### src/rtl/microcode_sequencer_if.sv
// Control/status bundle between the microcode sequencer and the datapath.
// The sequencer is the master: it drives bus selects, ALU opcode, memory and
// register controls, and receives instruction, flags and memory completion.
interface microcode_sequencer_if #(
  parameter int INSTR_W = 32,
  parameter int OPC_W   = 6,
  parameter int SEL_W   = 3,
  parameter int CSEL_W  = 4,
  parameter int INC_W   = 5,
  parameter int CLR_W   = 6
);
  logic               start;
  logic               step_mode;
  logic               step;
  logic [OPC_W-1:0]   opcode;
  logic [INSTR_W-1:0] instruction;
  logic               n;
  logic               z;
  logic               mem_ready;
  logic [2:0]         alu_op;
  logic [SEL_W-1:0]   abus_en;
  logic [SEL_W-1:0]   bbus_en;
  logic [CSEL_W-1:0]  cbus_en;
  logic [3:0]         mem_en;
  logic [INC_W-1:0]   inc_en;
  logic [CLR_W-1:0]   reg_clr;
  logic               busy;
  logic               end_process;
  logic               mem_error;

  modport master (
    input  start, step_mode, step, opcode, instruction, n, z, mem_ready,
    output alu_op, abus_en, bbus_en, cbus_en, mem_en, inc_en, reg_clr,
           busy, end_process, mem_error
  );

  modport slave (
    output start, step_mode, step, opcode, instruction, n, z, mem_ready,
    input  alu_op, abus_en, bbus_en, cbus_en, mem_en, inc_en, reg_clr,
           busy, end_process, mem_error
  );
endinterface

### src/rtl/microcode_sequencer.sv
// Microcode sequencer for the downsampling processor.
// All outputs are registered: the combinational block computes the next state
// together with the outputs that belong to it, so registered outputs always
// describe the state currently held.
//
// state    | meaning
// ---------+------------------------------------------------------------
// IDLE     | registers held cleared, waiting for start
// FETCH    | instruction fetch, waiting on mem_ready
// EXEC     | single-cycle execute of a non-memory, non-branch opcode
// MAR      | immediate address loaded into MAR (LOADK / STORK)
// MEM_WAIT | memory access held until mem_ready or timeout
// BR1/BR2  | compare cycles of JMPX; flags sampled at end of BR2
// BRT      | branch taken, immediate written to PC
// STEP     | single-step pause, step pulse resumes fetching
// HALT     | END executed, only reset leaves
// ERROR    | illegal opcode or memory timeout, only reset leaves
module microcode_sequencer #(
  parameter int INSTR_W     = 32,
  parameter int OPC_W       = 6,
  parameter int SEL_W       = 3,
  parameter int CSEL_W      = 4,
  parameter int INC_W       = 5,
  parameter int CLR_W       = 6,
  parameter int DST_LSB     = 23,
  parameter int BSEL_LSB    = 19,
  parameter int NFLAG_BIT   = 18,
  parameter int ZFLAG_BIT   = 17,
  parameter int IMM_ASEL    = 7,
  parameter int AC_SEL      = 3,
  parameter int MAR_CSEL    = 12,
  parameter int AC_CSEL     = 11,
  parameter int PC_CSEL     = 14,
  parameter int MEM_TIMEOUT = 15
) (
  input  logic                  clock,
  input  logic                  reset,
  microcode_sequencer_if.master bus
);

  localparam int CNT_W = $clog2(MEM_TIMEOUT + 1);

  localparam logic [OPC_W-1:0] OP_NOP   = OPC_W'(0);
  localparam logic [OPC_W-1:0] OP_RSET  = OPC_W'(1);
  localparam logic [OPC_W-1:0] OP_LOADR = OPC_W'(2);
  localparam logic [OPC_W-1:0] OP_LOADK = OPC_W'(3);
  localparam logic [OPC_W-1:0] OP_STORR = OPC_W'(4);
  localparam logic [OPC_W-1:0] OP_STORK = OPC_W'(5);
  localparam logic [OPC_W-1:0] OP_MVARS = OPC_W'(6);
  localparam logic [OPC_W-1:0] OP_MVARD = OPC_W'(7);
  localparam logic [OPC_W-1:0] OP_JUMP  = OPC_W'(8);
  localparam logic [OPC_W-1:0] OP_JMPX  = OPC_W'(9);
  localparam logic [OPC_W-1:0] OP_MVACO = OPC_W'(10);
  localparam logic [OPC_W-1:0] OP_MVACA = OPC_W'(11);
  localparam logic [OPC_W-1:0] OP_MVACB = OPC_W'(12);
  localparam logic [OPC_W-1:0] OP_INC   = OPC_W'(13);
  localparam logic [OPC_W-1:0] OP_ADDK  = OPC_W'(14);
  localparam logic [OPC_W-1:0] OP_ADDR  = OPC_W'(15);
  localparam logic [OPC_W-1:0] OP_SUBK  = OPC_W'(16);
  localparam logic [OPC_W-1:0] OP_SUBR  = OPC_W'(17);
  localparam logic [OPC_W-1:0] OP_MULK  = OPC_W'(18);
  localparam logic [OPC_W-1:0] OP_MULR  = OPC_W'(19);
  localparam logic [OPC_W-1:0] OP_DIVK  = OPC_W'(20);
  localparam logic [OPC_W-1:0] OP_DIVR  = OPC_W'(21);
  localparam logic [OPC_W-1:0] OP_SHFR  = OPC_W'(22);
  localparam logic [OPC_W-1:0] OP_SFTL  = OPC_W'(23);
  localparam logic [OPC_W-1:0] OP_END   = OPC_W'(24);

  typedef enum logic [3:0] {
    S_IDLE, S_FETCH, S_EXEC, S_MAR, S_MEM_WAIT,
    S_BR1, S_BR2, S_BRT, S_STEP, S_HALT, S_ERROR
  } state_t;

  state_t              state_q, state_d;
  logic [CNT_W-1:0]    cnt_q, cnt_d;
  logic [2:0]          alu_op_q, alu_op_d;
  logic [SEL_W-1:0]    abus_en_q, abus_en_d;
  logic [SEL_W-1:0]    bbus_en_q, bbus_en_d;
  logic [CSEL_W-1:0]   cbus_en_q, cbus_en_d;
  logic [3:0]          mem_en_q, mem_en_d;
  logic [INC_W-1:0]    inc_en_q, inc_en_d;
  logic [CLR_W-1:0]    reg_clr_q, reg_clr_d;
  logic                busy_q, busy_d;
  logic                end_process_q, end_process_d;
  logic                mem_error_q, mem_error_d;

  logic [SEL_W-1:0]    fld_a;
  logic [SEL_W-1:0]    fld_b;
  logic [CSEL_W-1:0]   fld_d;
  logic [OPC_W-1:0]    arith_off;
  logic                br_taken;
  logic                timeout;
  logic                unused_instr_bits;

  assign fld_a     = bus.instruction[DST_LSB +: SEL_W];
  assign fld_d     = bus.instruction[DST_LSB +: CSEL_W];
  assign fld_b     = bus.instruction[BSEL_LSB +: SEL_W];
  assign arith_off = bus.opcode - OP_ADDK;
  assign br_taken  = (bus.instruction[NFLAG_BIT] & bus.n) |
                     (bus.instruction[ZFLAG_BIT] & bus.z);
  // Last allowed waiting cycle: a miss here means MEM_TIMEOUT cycles elapsed.
  assign timeout   = (cnt_q == CNT_W'(MEM_TIMEOUT - 1));
  assign unused_instr_bits = ^{bus.instruction[INSTR_W-1:27], bus.instruction[16:0]};

  // Next state plus the registered outputs that belong to that state.
  always_comb begin
    logic go_next;
    logic decode;
    logic pc_inc;
    state_d       = state_q;
    cnt_d         = cnt_q;
    alu_op_d      = '0;
    abus_en_d     = '0;
    bbus_en_d     = '0;
    cbus_en_d     = '0;
    mem_en_d      = '0;
    inc_en_d      = '0;
    reg_clr_d     = '0;
    busy_d        = 1'b0;
    end_process_d = 1'b0;
    mem_error_d   = 1'b0;
    go_next       = 1'b0;
    decode        = 1'b0;
    pc_inc        = 1'b1;

    case (state_q)
      S_IDLE: if (bus.start) begin
        state_d = S_FETCH;
        cnt_d   = '0;
      end
      S_FETCH: begin
        if (bus.mem_ready)  decode = 1'b1;
        else if (timeout)   state_d = S_ERROR;
        else                cnt_d = cnt_q + 1'b1;
      end
      S_EXEC, S_BRT: go_next = 1'b1;
      S_MAR: begin
        state_d  = S_MEM_WAIT;
        cnt_d    = '0;
        mem_en_d = (bus.opcode == OP_LOADK) ? 4'b0100 : 4'b0001;
      end
      S_MEM_WAIT: begin
        if (bus.mem_ready) go_next = 1'b1;
        else if (timeout)  state_d = S_ERROR;
        else begin
          cnt_d    = cnt_q + 1'b1;
          mem_en_d = mem_en_q;
        end
      end
      S_BR1: begin
        state_d   = S_BR2;
        alu_op_d  = 3'd3;
        abus_en_d = fld_a;
        bbus_en_d = fld_b;
      end
      S_BR2: begin
        if (br_taken) begin
          state_d   = S_BRT;
          abus_en_d = SEL_W'(IMM_ASEL);
          cbus_en_d = CSEL_W'(PC_CSEL);
        end else begin
          go_next = 1'b1;
        end
      end
      S_STEP: if (bus.step) begin
        state_d = S_FETCH;
        cnt_d   = '0;
      end
      default: ;
    endcase

    if (go_next) begin
      cnt_d   = '0;
      state_d = bus.step_mode ? S_STEP : S_FETCH;
    end

    if (decode) begin
      state_d = S_EXEC;
      case (bus.opcode)
        OP_NOP: ;
        OP_RSET: reg_clr_d = CLR_W'(bus.instruction[26:22]);
        OP_LOADR, OP_STORR: begin
          state_d  = S_MEM_WAIT;
          cnt_d    = '0;
          mem_en_d = (bus.opcode == OP_LOADR) ? 4'b0010 : 4'b0001;
        end
        OP_LOADK, OP_STORK: begin
          state_d   = S_MAR;
          abus_en_d = SEL_W'(IMM_ASEL);
          cbus_en_d = CSEL_W'(MAR_CSEL);
        end
        OP_MVARS, OP_MVARD: begin
          abus_en_d = (bus.opcode == OP_MVARS) ? SEL_W'(1) : SEL_W'(2);
          cbus_en_d = CSEL_W'(MAR_CSEL);
        end
        OP_JUMP: begin
          abus_en_d = SEL_W'(IMM_ASEL);
          cbus_en_d = CSEL_W'(PC_CSEL);
        end
        OP_JMPX: begin
          state_d   = S_BR1;
          alu_op_d  = 3'd3;
          abus_en_d = fld_a;
          bbus_en_d = fld_b;
        end
        OP_MVACO: begin
          abus_en_d = SEL_W'(AC_SEL);
          cbus_en_d = fld_d;
        end
        OP_MVACA: begin
          abus_en_d = fld_a;
          cbus_en_d = CSEL_W'(AC_CSEL);
        end
        OP_MVACB: begin
          alu_op_d  = 3'd1;
          bbus_en_d = fld_a;
          cbus_en_d = CSEL_W'(AC_CSEL);
        end
        OP_INC: inc_en_d = INC_W'({fld_d, 1'b0});
        OP_ADDK, OP_ADDR, OP_SUBK, OP_SUBR,
        OP_MULK, OP_MULR, OP_DIVK, OP_DIVR: begin
          // Opcode pairs map onto ADD..DIV; the odd member takes B from a register.
          alu_op_d  = 3'd2 + {1'b0, arith_off[2:1]};
          abus_en_d = fld_a;
          bbus_en_d = arith_off[0] ? fld_b : SEL_W'(IMM_ASEL);
          cbus_en_d = fld_d;
        end
        OP_SHFR, OP_SFTL: begin
          alu_op_d  = (bus.opcode == OP_SHFR) ? 3'd6 : 3'd7;
          abus_en_d = SEL_W'(AC_SEL);
          cbus_en_d = CSEL_W'(AC_CSEL);
        end
        OP_END: begin
          state_d = S_HALT;
          pc_inc  = 1'b0;
        end
        default: begin
          state_d = S_ERROR;
          pc_inc  = 1'b0;
        end
      endcase
      inc_en_d[0] = inc_en_d[0] | pc_inc;
    end

    case (state_d)
      S_IDLE:  reg_clr_d = '1;
      S_FETCH: mem_en_d  = 4'b1000;
      S_HALT: begin
        reg_clr_d     = '1;
        end_process_d = 1'b1;
      end
      S_ERROR: mem_error_d = 1'b1;
      default: ;
    endcase

    busy_d = !(state_d inside {S_IDLE, S_HALT, S_ERROR});
  end

  // State, wait counter and output registers with synchronous reset.
  always_ff @(posedge clock) begin
    if (reset) begin
      state_q       <= S_IDLE;
      cnt_q         <= '0;
      alu_op_q      <= '0;
      abus_en_q     <= '0;
      bbus_en_q     <= '0;
      cbus_en_q     <= '0;
      mem_en_q      <= '0;
      inc_en_q      <= '0;
      reg_clr_q     <= '0;
      busy_q        <= 1'b0;
      end_process_q <= 1'b0;
      mem_error_q   <= 1'b0;
    end else begin
      state_q       <= state_d;
      cnt_q         <= cnt_d;
      alu_op_q      <= alu_op_d;
      abus_en_q     <= abus_en_d;
      bbus_en_q     <= bbus_en_d;
      cbus_en_q     <= cbus_en_d;
      mem_en_q      <= mem_en_d;
      inc_en_q      <= inc_en_d;
      reg_clr_q     <= reg_clr_d;
      busy_q        <= busy_d;
      end_process_q <= end_process_d;
      mem_error_q   <= mem_error_d;
    end
  end

  assign bus.alu_op      = alu_op_q;
  assign bus.abus_en     = abus_en_q;
  assign bus.bbus_en     = bbus_en_q;
  assign bus.cbus_en     = cbus_en_q;
  assign bus.mem_en      = mem_en_q;
  assign bus.inc_en      = inc_en_q;
  assign bus.reg_clr     = reg_clr_q;
  assign bus.busy        = busy_q;
  assign bus.end_process = end_process_q;
  assign bus.mem_error   = mem_error_q;

endmodule

### src/flat_wrapper.sv
// flat-port wrapper written by rule: the top's interface ports become plain ports
module microcode_sequencer_flat 
#(
  parameter int INSTR_W     = 32,
  parameter int OPC_W       = 6,
  parameter int SEL_W       = 3,
  parameter int CSEL_W      = 4,
  parameter int INC_W       = 5,
  parameter int CLR_W       = 6,
  parameter int DST_LSB     = 23,
  parameter int BSEL_LSB    = 19,
  parameter int NFLAG_BIT   = 18,
  parameter int ZFLAG_BIT   = 17,
  parameter int IMM_ASEL    = 7,
  parameter int AC_SEL      = 3,
  parameter int MAR_CSEL    = 12,
  parameter int AC_CSEL     = 11,
  parameter int PC_CSEL     = 14,
  parameter int MEM_TIMEOUT = 15
)
  (clock, reset, bus_start, bus_step_mode, bus_step, bus_opcode, bus_instruction, bus_n, bus_z, bus_mem_ready, bus_alu_op, bus_abus_en, bus_bbus_en, bus_cbus_en, bus_mem_en, bus_inc_en, bus_reg_clr, bus_busy, bus_end_process, bus_mem_error);
  microcode_sequencer_if #(.INSTR_W(INSTR_W), .OPC_W(OPC_W), .SEL_W(SEL_W), .CSEL_W(CSEL_W), .INC_W(INC_W), .CLR_W(CLR_W)) bus_i ();
  input  logic clock;
  input  logic reset;
  input wire logic [$bits(bus_i.start)-1:0] bus_start;
  input wire logic [$bits(bus_i.step_mode)-1:0] bus_step_mode;
  input wire logic [$bits(bus_i.step)-1:0] bus_step;
  input wire logic [$bits(bus_i.opcode)-1:0] bus_opcode;
  input wire logic [$bits(bus_i.instruction)-1:0] bus_instruction;
  input wire logic [$bits(bus_i.n)-1:0] bus_n;
  input wire logic [$bits(bus_i.z)-1:0] bus_z;
  input wire logic [$bits(bus_i.mem_ready)-1:0] bus_mem_ready;
  output wire logic [$bits(bus_i.alu_op)-1:0] bus_alu_op;
  output wire logic [$bits(bus_i.abus_en)-1:0] bus_abus_en;
  output wire logic [$bits(bus_i.bbus_en)-1:0] bus_bbus_en;
  output wire logic [$bits(bus_i.cbus_en)-1:0] bus_cbus_en;
  output wire logic [$bits(bus_i.mem_en)-1:0] bus_mem_en;
  output wire logic [$bits(bus_i.inc_en)-1:0] bus_inc_en;
  output wire logic [$bits(bus_i.reg_clr)-1:0] bus_reg_clr;
  output wire logic [$bits(bus_i.busy)-1:0] bus_busy;
  output wire logic [$bits(bus_i.end_process)-1:0] bus_end_process;
  output wire logic [$bits(bus_i.mem_error)-1:0] bus_mem_error;
  assign bus_i.start = bus_start;
  assign bus_i.step_mode = bus_step_mode;
  assign bus_i.step = bus_step;
  assign bus_i.opcode = bus_opcode;
  assign bus_i.instruction = bus_instruction;
  assign bus_i.n = bus_n;
  assign bus_i.z = bus_z;
  assign bus_i.mem_ready = bus_mem_ready;
  assign bus_alu_op = bus_i.alu_op;
  assign bus_abus_en = bus_i.abus_en;
  assign bus_bbus_en = bus_i.bbus_en;
  assign bus_cbus_en = bus_i.cbus_en;
  assign bus_mem_en = bus_i.mem_en;
  assign bus_inc_en = bus_i.inc_en;
  assign bus_reg_clr = bus_i.reg_clr;
  assign bus_busy = bus_i.busy;
  assign bus_end_process = bus_i.end_process;
  assign bus_mem_error = bus_i.mem_error;
  microcode_sequencer #(.INSTR_W(INSTR_W), .OPC_W(OPC_W), .SEL_W(SEL_W), .CSEL_W(CSEL_W), .INC_W(INC_W), .CLR_W(CLR_W), .DST_LSB(DST_LSB), .BSEL_LSB(BSEL_LSB), .NFLAG_BIT(NFLAG_BIT), .ZFLAG_BIT(ZFLAG_BIT), .IMM_ASEL(IMM_ASEL), .AC_SEL(AC_SEL), .MAR_CSEL(MAR_CSEL), .AC_CSEL(AC_CSEL), .PC_CSEL(PC_CSEL), .MEM_TIMEOUT(MEM_TIMEOUT)) u_core (.clock(clock), .reset(reset), .bus(bus_i));
endmodule
### config.mk
export PLATFORM = asap7
export DESIGN_NAME = microcode_sequencer_flat
export DESIGN_NICKNAME = d
export VERILOG_FILES = /design/src/rtl/microcode_sequencer_if.sv /design/src/rtl/microcode_sequencer.sv /design/src/flat_wrapper.sv
export SDC_FILE = /design/constraint.sdc
export NUM_CORES = 1
export LEC_CHECK = 0
export ABC_AREA = 1
export BUFFER_PORTS_ARGS = -buffer_cell BUFx2_ASAP7_75t_R
export CAP_MARGIN = 20
export CORE_MARGIN = 1
export CORE_UTILIZATION = 45
export CORNER = TC
export CTS_BUF_LIST = BUFx4_ASAP7_75t_R BUFx8_ASAP7_75t_R
export CTS_CLUSTER_DIAMETER = 10
export DETAILED_ROUTE_END_ITERATION = 10
export HOLD_SLACK_MARGIN = 12.0
export PLACE_DENSITY = 0.75
export SYNTH_ARGS = -nofsm -noshare
export SYNTH_HDL_FRONTEND = slang
export SYNTH_SLANG_ARGS = --single-unit
### constraint.sdc
# times in ps, capacitances in fF
create_clock -name clock -period 340 [get_ports clock]
set_input_delay 17 -clock clock [delete_from_list [all_inputs] [get_ports clock]]
set_output_delay 17 -clock clock [all_outputs]
set_load 3 [all_outputs]
==> run_results.csv <==
group,metric,value,unit
worst_hold_path,hold_depth,5,
clock_tree,clk_latency,56,ps
yosys,yosysSeqAreaShare,0.276,
route,drt_pre_antenna_iters,4,
yosys,syn_area,41.2,sq um
timing,setup_violations,0,
worst_hold_path,hp-start,"bus_instruction[26]",
worst_setup_path,cp_max_fo,6,
worst_setup_path,end_kind,"flip-flop",
grt,grt_pass1_vias,2871,
worst_hold_path,whs_endpoint,"u_core.bus.cbus_en[3]",
floorplan,fp.dieH,11.6,um
worst_setup_path,crit_start,"u_core.state_q[2]",
yosys,yosysUniqueCellTypes,35,
clock_tree,clockBufferDepth,2,
pwr,p_leak,0.0456,uW
yosys,ys_ff_latch,39,
layout,drive_above_1_share,0.388,
clock_tree,cts_tree,"built",
worst_setup_path,reg2reg_depth,12,
route,ant_nets,0,
yosys,syn_avg_cell_area,0.116,sq um
clock_tree,htree_levels,2,
grt,grt_max_degree,15,
worst_setup_path,critical_path_class,"flip-flop to flip-flop",
timing,max-slew-margin-rel,0.795,
worst_setup_path,r2r_start,"u_core.state_q[2]",
yosys,synth_nets,401,
route,wl_m4,57,um
clock_tree,clkSinkCount,39,
grt,grt_usage,0.0704,
layout,nets,483,
yosys,syn_inst,355,
clock_tree,root_buffer,"BUFx4",
floorplan,start_util,0.459,
clock_tree,path_clk_slew,25,ps
route,drt_wl_total,736,um
floorplan,core-area,89.8,sq um
timing,min_period,327,ps
route,wl_m3,346,um
timing,tns,0,ps
timing,worst_pin_slew,65.7,ps
route,drcViolationCount,0,
layout,synthToLayoutAreaGrowth,19.6,%
timing,max_freq,3.06,GHz
worst_setup_path,critical_path.startpoint_type,"flip-flop",
clock_tree,numCtsBuffers,5,
worst_setup_path,cp.required,391,ps
grt,grt_pass1_wl,1.27,mm
route,drt_iter0_drc,59,
route,viasPerCell,5.79,
worst_setup_path,reg2reg_to,"u_core.bus.reg_clr[3]",
worst_setup_path,r2r_setup_slack,13,ps
timing,finalCritPeriodShare,0.962,
layout,multi_input_area,24.9,sq um
outcome,status,"completed",
route,num_vias,2941,
floorplan,rows,35,
layout,regArea,11.4,sq um
placed_design,gp_congestion,0.579,
pwr,p_per_area,7150,nW/um^2
yosys,yosys_warnings,1,
layout,antenna_cells,0,
timing,hold_viol,0,
timing,hold-worst-slack,12.3,ps
timing,slew_viol_final,0,
pwr,ir_worst_vdd,0.00290,V
worst_setup_path,cp.arrival,378,ps
layout,nFillCells,515,
floorplan,die_w,11.6,um
timing,grt_setup_unrepaired,"false",
floorplan,io_pins,77,
floorplan,die_area,134,sq um
timing,fin_worst_skew,3.18,ps
placed_design,portBuffers,54,
grt,overflow,0,
run,max_cap_viol_count,0,
route,drt-m2-wl,298,um
route,wl_per_cell,1.45,um
worst_hold_path,hold_path.class,"input port to flip-flop",
placed_design,dp_hpwl,625,um
[synth_stat cells]
master / number / share of area
INVx1: 77 / 0.082
DFFHQNx1: 39 / 0.28
NOR2x1: 31 / 0.066
NAND2x1: 30 / 0.064
AOI21x1: 22 / 0.062
OA21x2: 21 / 0.052
AND2x2: 17 / 0.036
OAI21x1: 16 / 0.045
AO21x1: 14 / 0.030
NAND3x1: 13 / 0.051
NOR2x2: 13 / 0.046
AND3x1: 8 / 0.017
NAND2x2: 8 / 0.028
INVx2: 4 / 0.0057
OR3x1: 4 / 0.0085
AO32x1: 3 / 0.0085
AOI22x1: 3 / 0.011
BUFx6f: 3 / 0.011
NOR3x1: 3 / 0.012
OA211x2: 3 / 0.0085
AND3x4: 2 / 0.0099
AOI211x1: 2 / 0.0085
BUFx2: 2 / 0.0035
INVx3: 2 / 0.0035
INVx4: 2 / 0.0042
NAND3x2: 2 / 0.014
OA22x2: 2 / 0.0071
OR4x1: 2 / 0.0050
AND3x2: 1 / 0.0025
AND4x1: 1 / 0.0025
AND4x2: 1 / 0.0028
AO221x1: 1 / 0.0035
AOI221x1: 1 / 0.0050
BUFx12f: 1 / 0.0064
INVx5: 1 / 0.0025
[how the worst max path moves through the flow]
stage,slack (ps),cells past startpoint,to
2_1_floorplan,20,11,u_core.bus.reg_clr[0]
3_3_place_gp,7,12,u_core.bus.reg_clr[2]
3_5_place_dp,6,11,u_core.bus.reg_clr[3]
4_1_cts,4,12,u_core.bus.reg_clr[3]
5_1_grt,0.8,12,u_core.bus.reg_clr[4]
6_report,13,12,u_core.bus.reg_clr[3]
[final cells by class]
class | instances | share of cell area
repair buffers | 81 | 0.124
well taps | 70 | 0.0414
flip-flops and latches | 39 | 0.231
inverters | 86 | 0.0817
multi-input cells | 224 | 0.506
clock buffers | 5 | 0.0104
clock inverters | 3 | 0.00473
[worst max-delay path, cell delays in order (launching register included)]
cell	delay, ps
DFFHQNx1	73
INVx3	23
NAND2x2	25
NOR2x1	27
OAI21x1	29
NOR2x1	22
NOR2x1	16
AOI21x1	13
OAI21x1	21
AOI21x1	20
AOI21x1	17
BUFx6f	23
AOI21x1	10
[power by group]
part	leakage, uW	total [uW]	switching, uW	internal [uW]
combinational	0.0360	123	76.3	46.4
sequential	0.00871	151	5.02	146
clock	0.000853	78.5	48.0	30.5
total	0.0456	352	129	223
[sequential cells by signal (all words and copies together) (netlist names)]
register                count
u_core.bus.abus_en          3
u_core.bus.alu_op           3
u_core.bus.bbus_en          3
u_core.bus.busy             1
u_core.bus.cbus_en          4
u_core.bus.end_process      1
u_core.bus.inc_en           5
u_core.bus.mem_en           4
u_core.bus.mem_error        1
u_core.bus.reg_clr          6
u_core.cnt_q                4
u_core.state_q              4
[cell families (layout without fill, tap and decap cells)]
family,Yosys count,count (layout),synth area share
flip-flops,39,39,0.276
AND/OR/NAND/NOR,136,136,0.365
buffers and inverters,92,175,0.118
AO/OA/AOI/OAI,88,88,0.241
[cell usage in the layout (no fill, tap or decap), drive strengths merged, types with 15 or more instances in the layout]
cell    netlist  routed
NAND2        38      38
NAND3        15      15
OAI21        16      16
DFFHQN       39      39
NOR2         44      44
AND2         17      17
OA21         21      21
AOI21        22      22
INV          86      89
BUF           6      86
[timing repair]
item | CTS | global route
hold endpoints to repair | 23 | 0
hold buffers | 16 | 0
setup endpoints to repair | 0 | 10
gates resized for setup | 0 | 2
setup buffers | 0 | 4
[per-layer routing]
metal | global-route usage | share of wire | vias up
M6 | 0 | 0 | 0
M4 | 0.0184 | 0.077 | 36
M1 | - | - | 1283
M5 | 0.0222 | 0.045 | 0
M2 | 0.165 | 0.40 | 1490
M7 | 0 | 0 | -
M3 | 0.138 | 0.47 | 132
[metrics by stage]
step / worst slack, ps / instance area, sq um / power [uW] / util / instances
finish: 12.8 / 49.3 / 352 / 0.549 / 508
global placement: 7.08 / 46.9 / 272 / 0.523 / 480
detailed placement: 6.49 / 46.9 / 273 / 0.523 / 480
CTS: 3.67 / 48.8 / 350 / 0.544 / 504
global route: 0.771 / 49.3 / 364 / 0.549 / 508
floorplan: 19.9 / 41.2 / 251 / - / 355
Note: power is estimated with default switching activity, not from simulation.
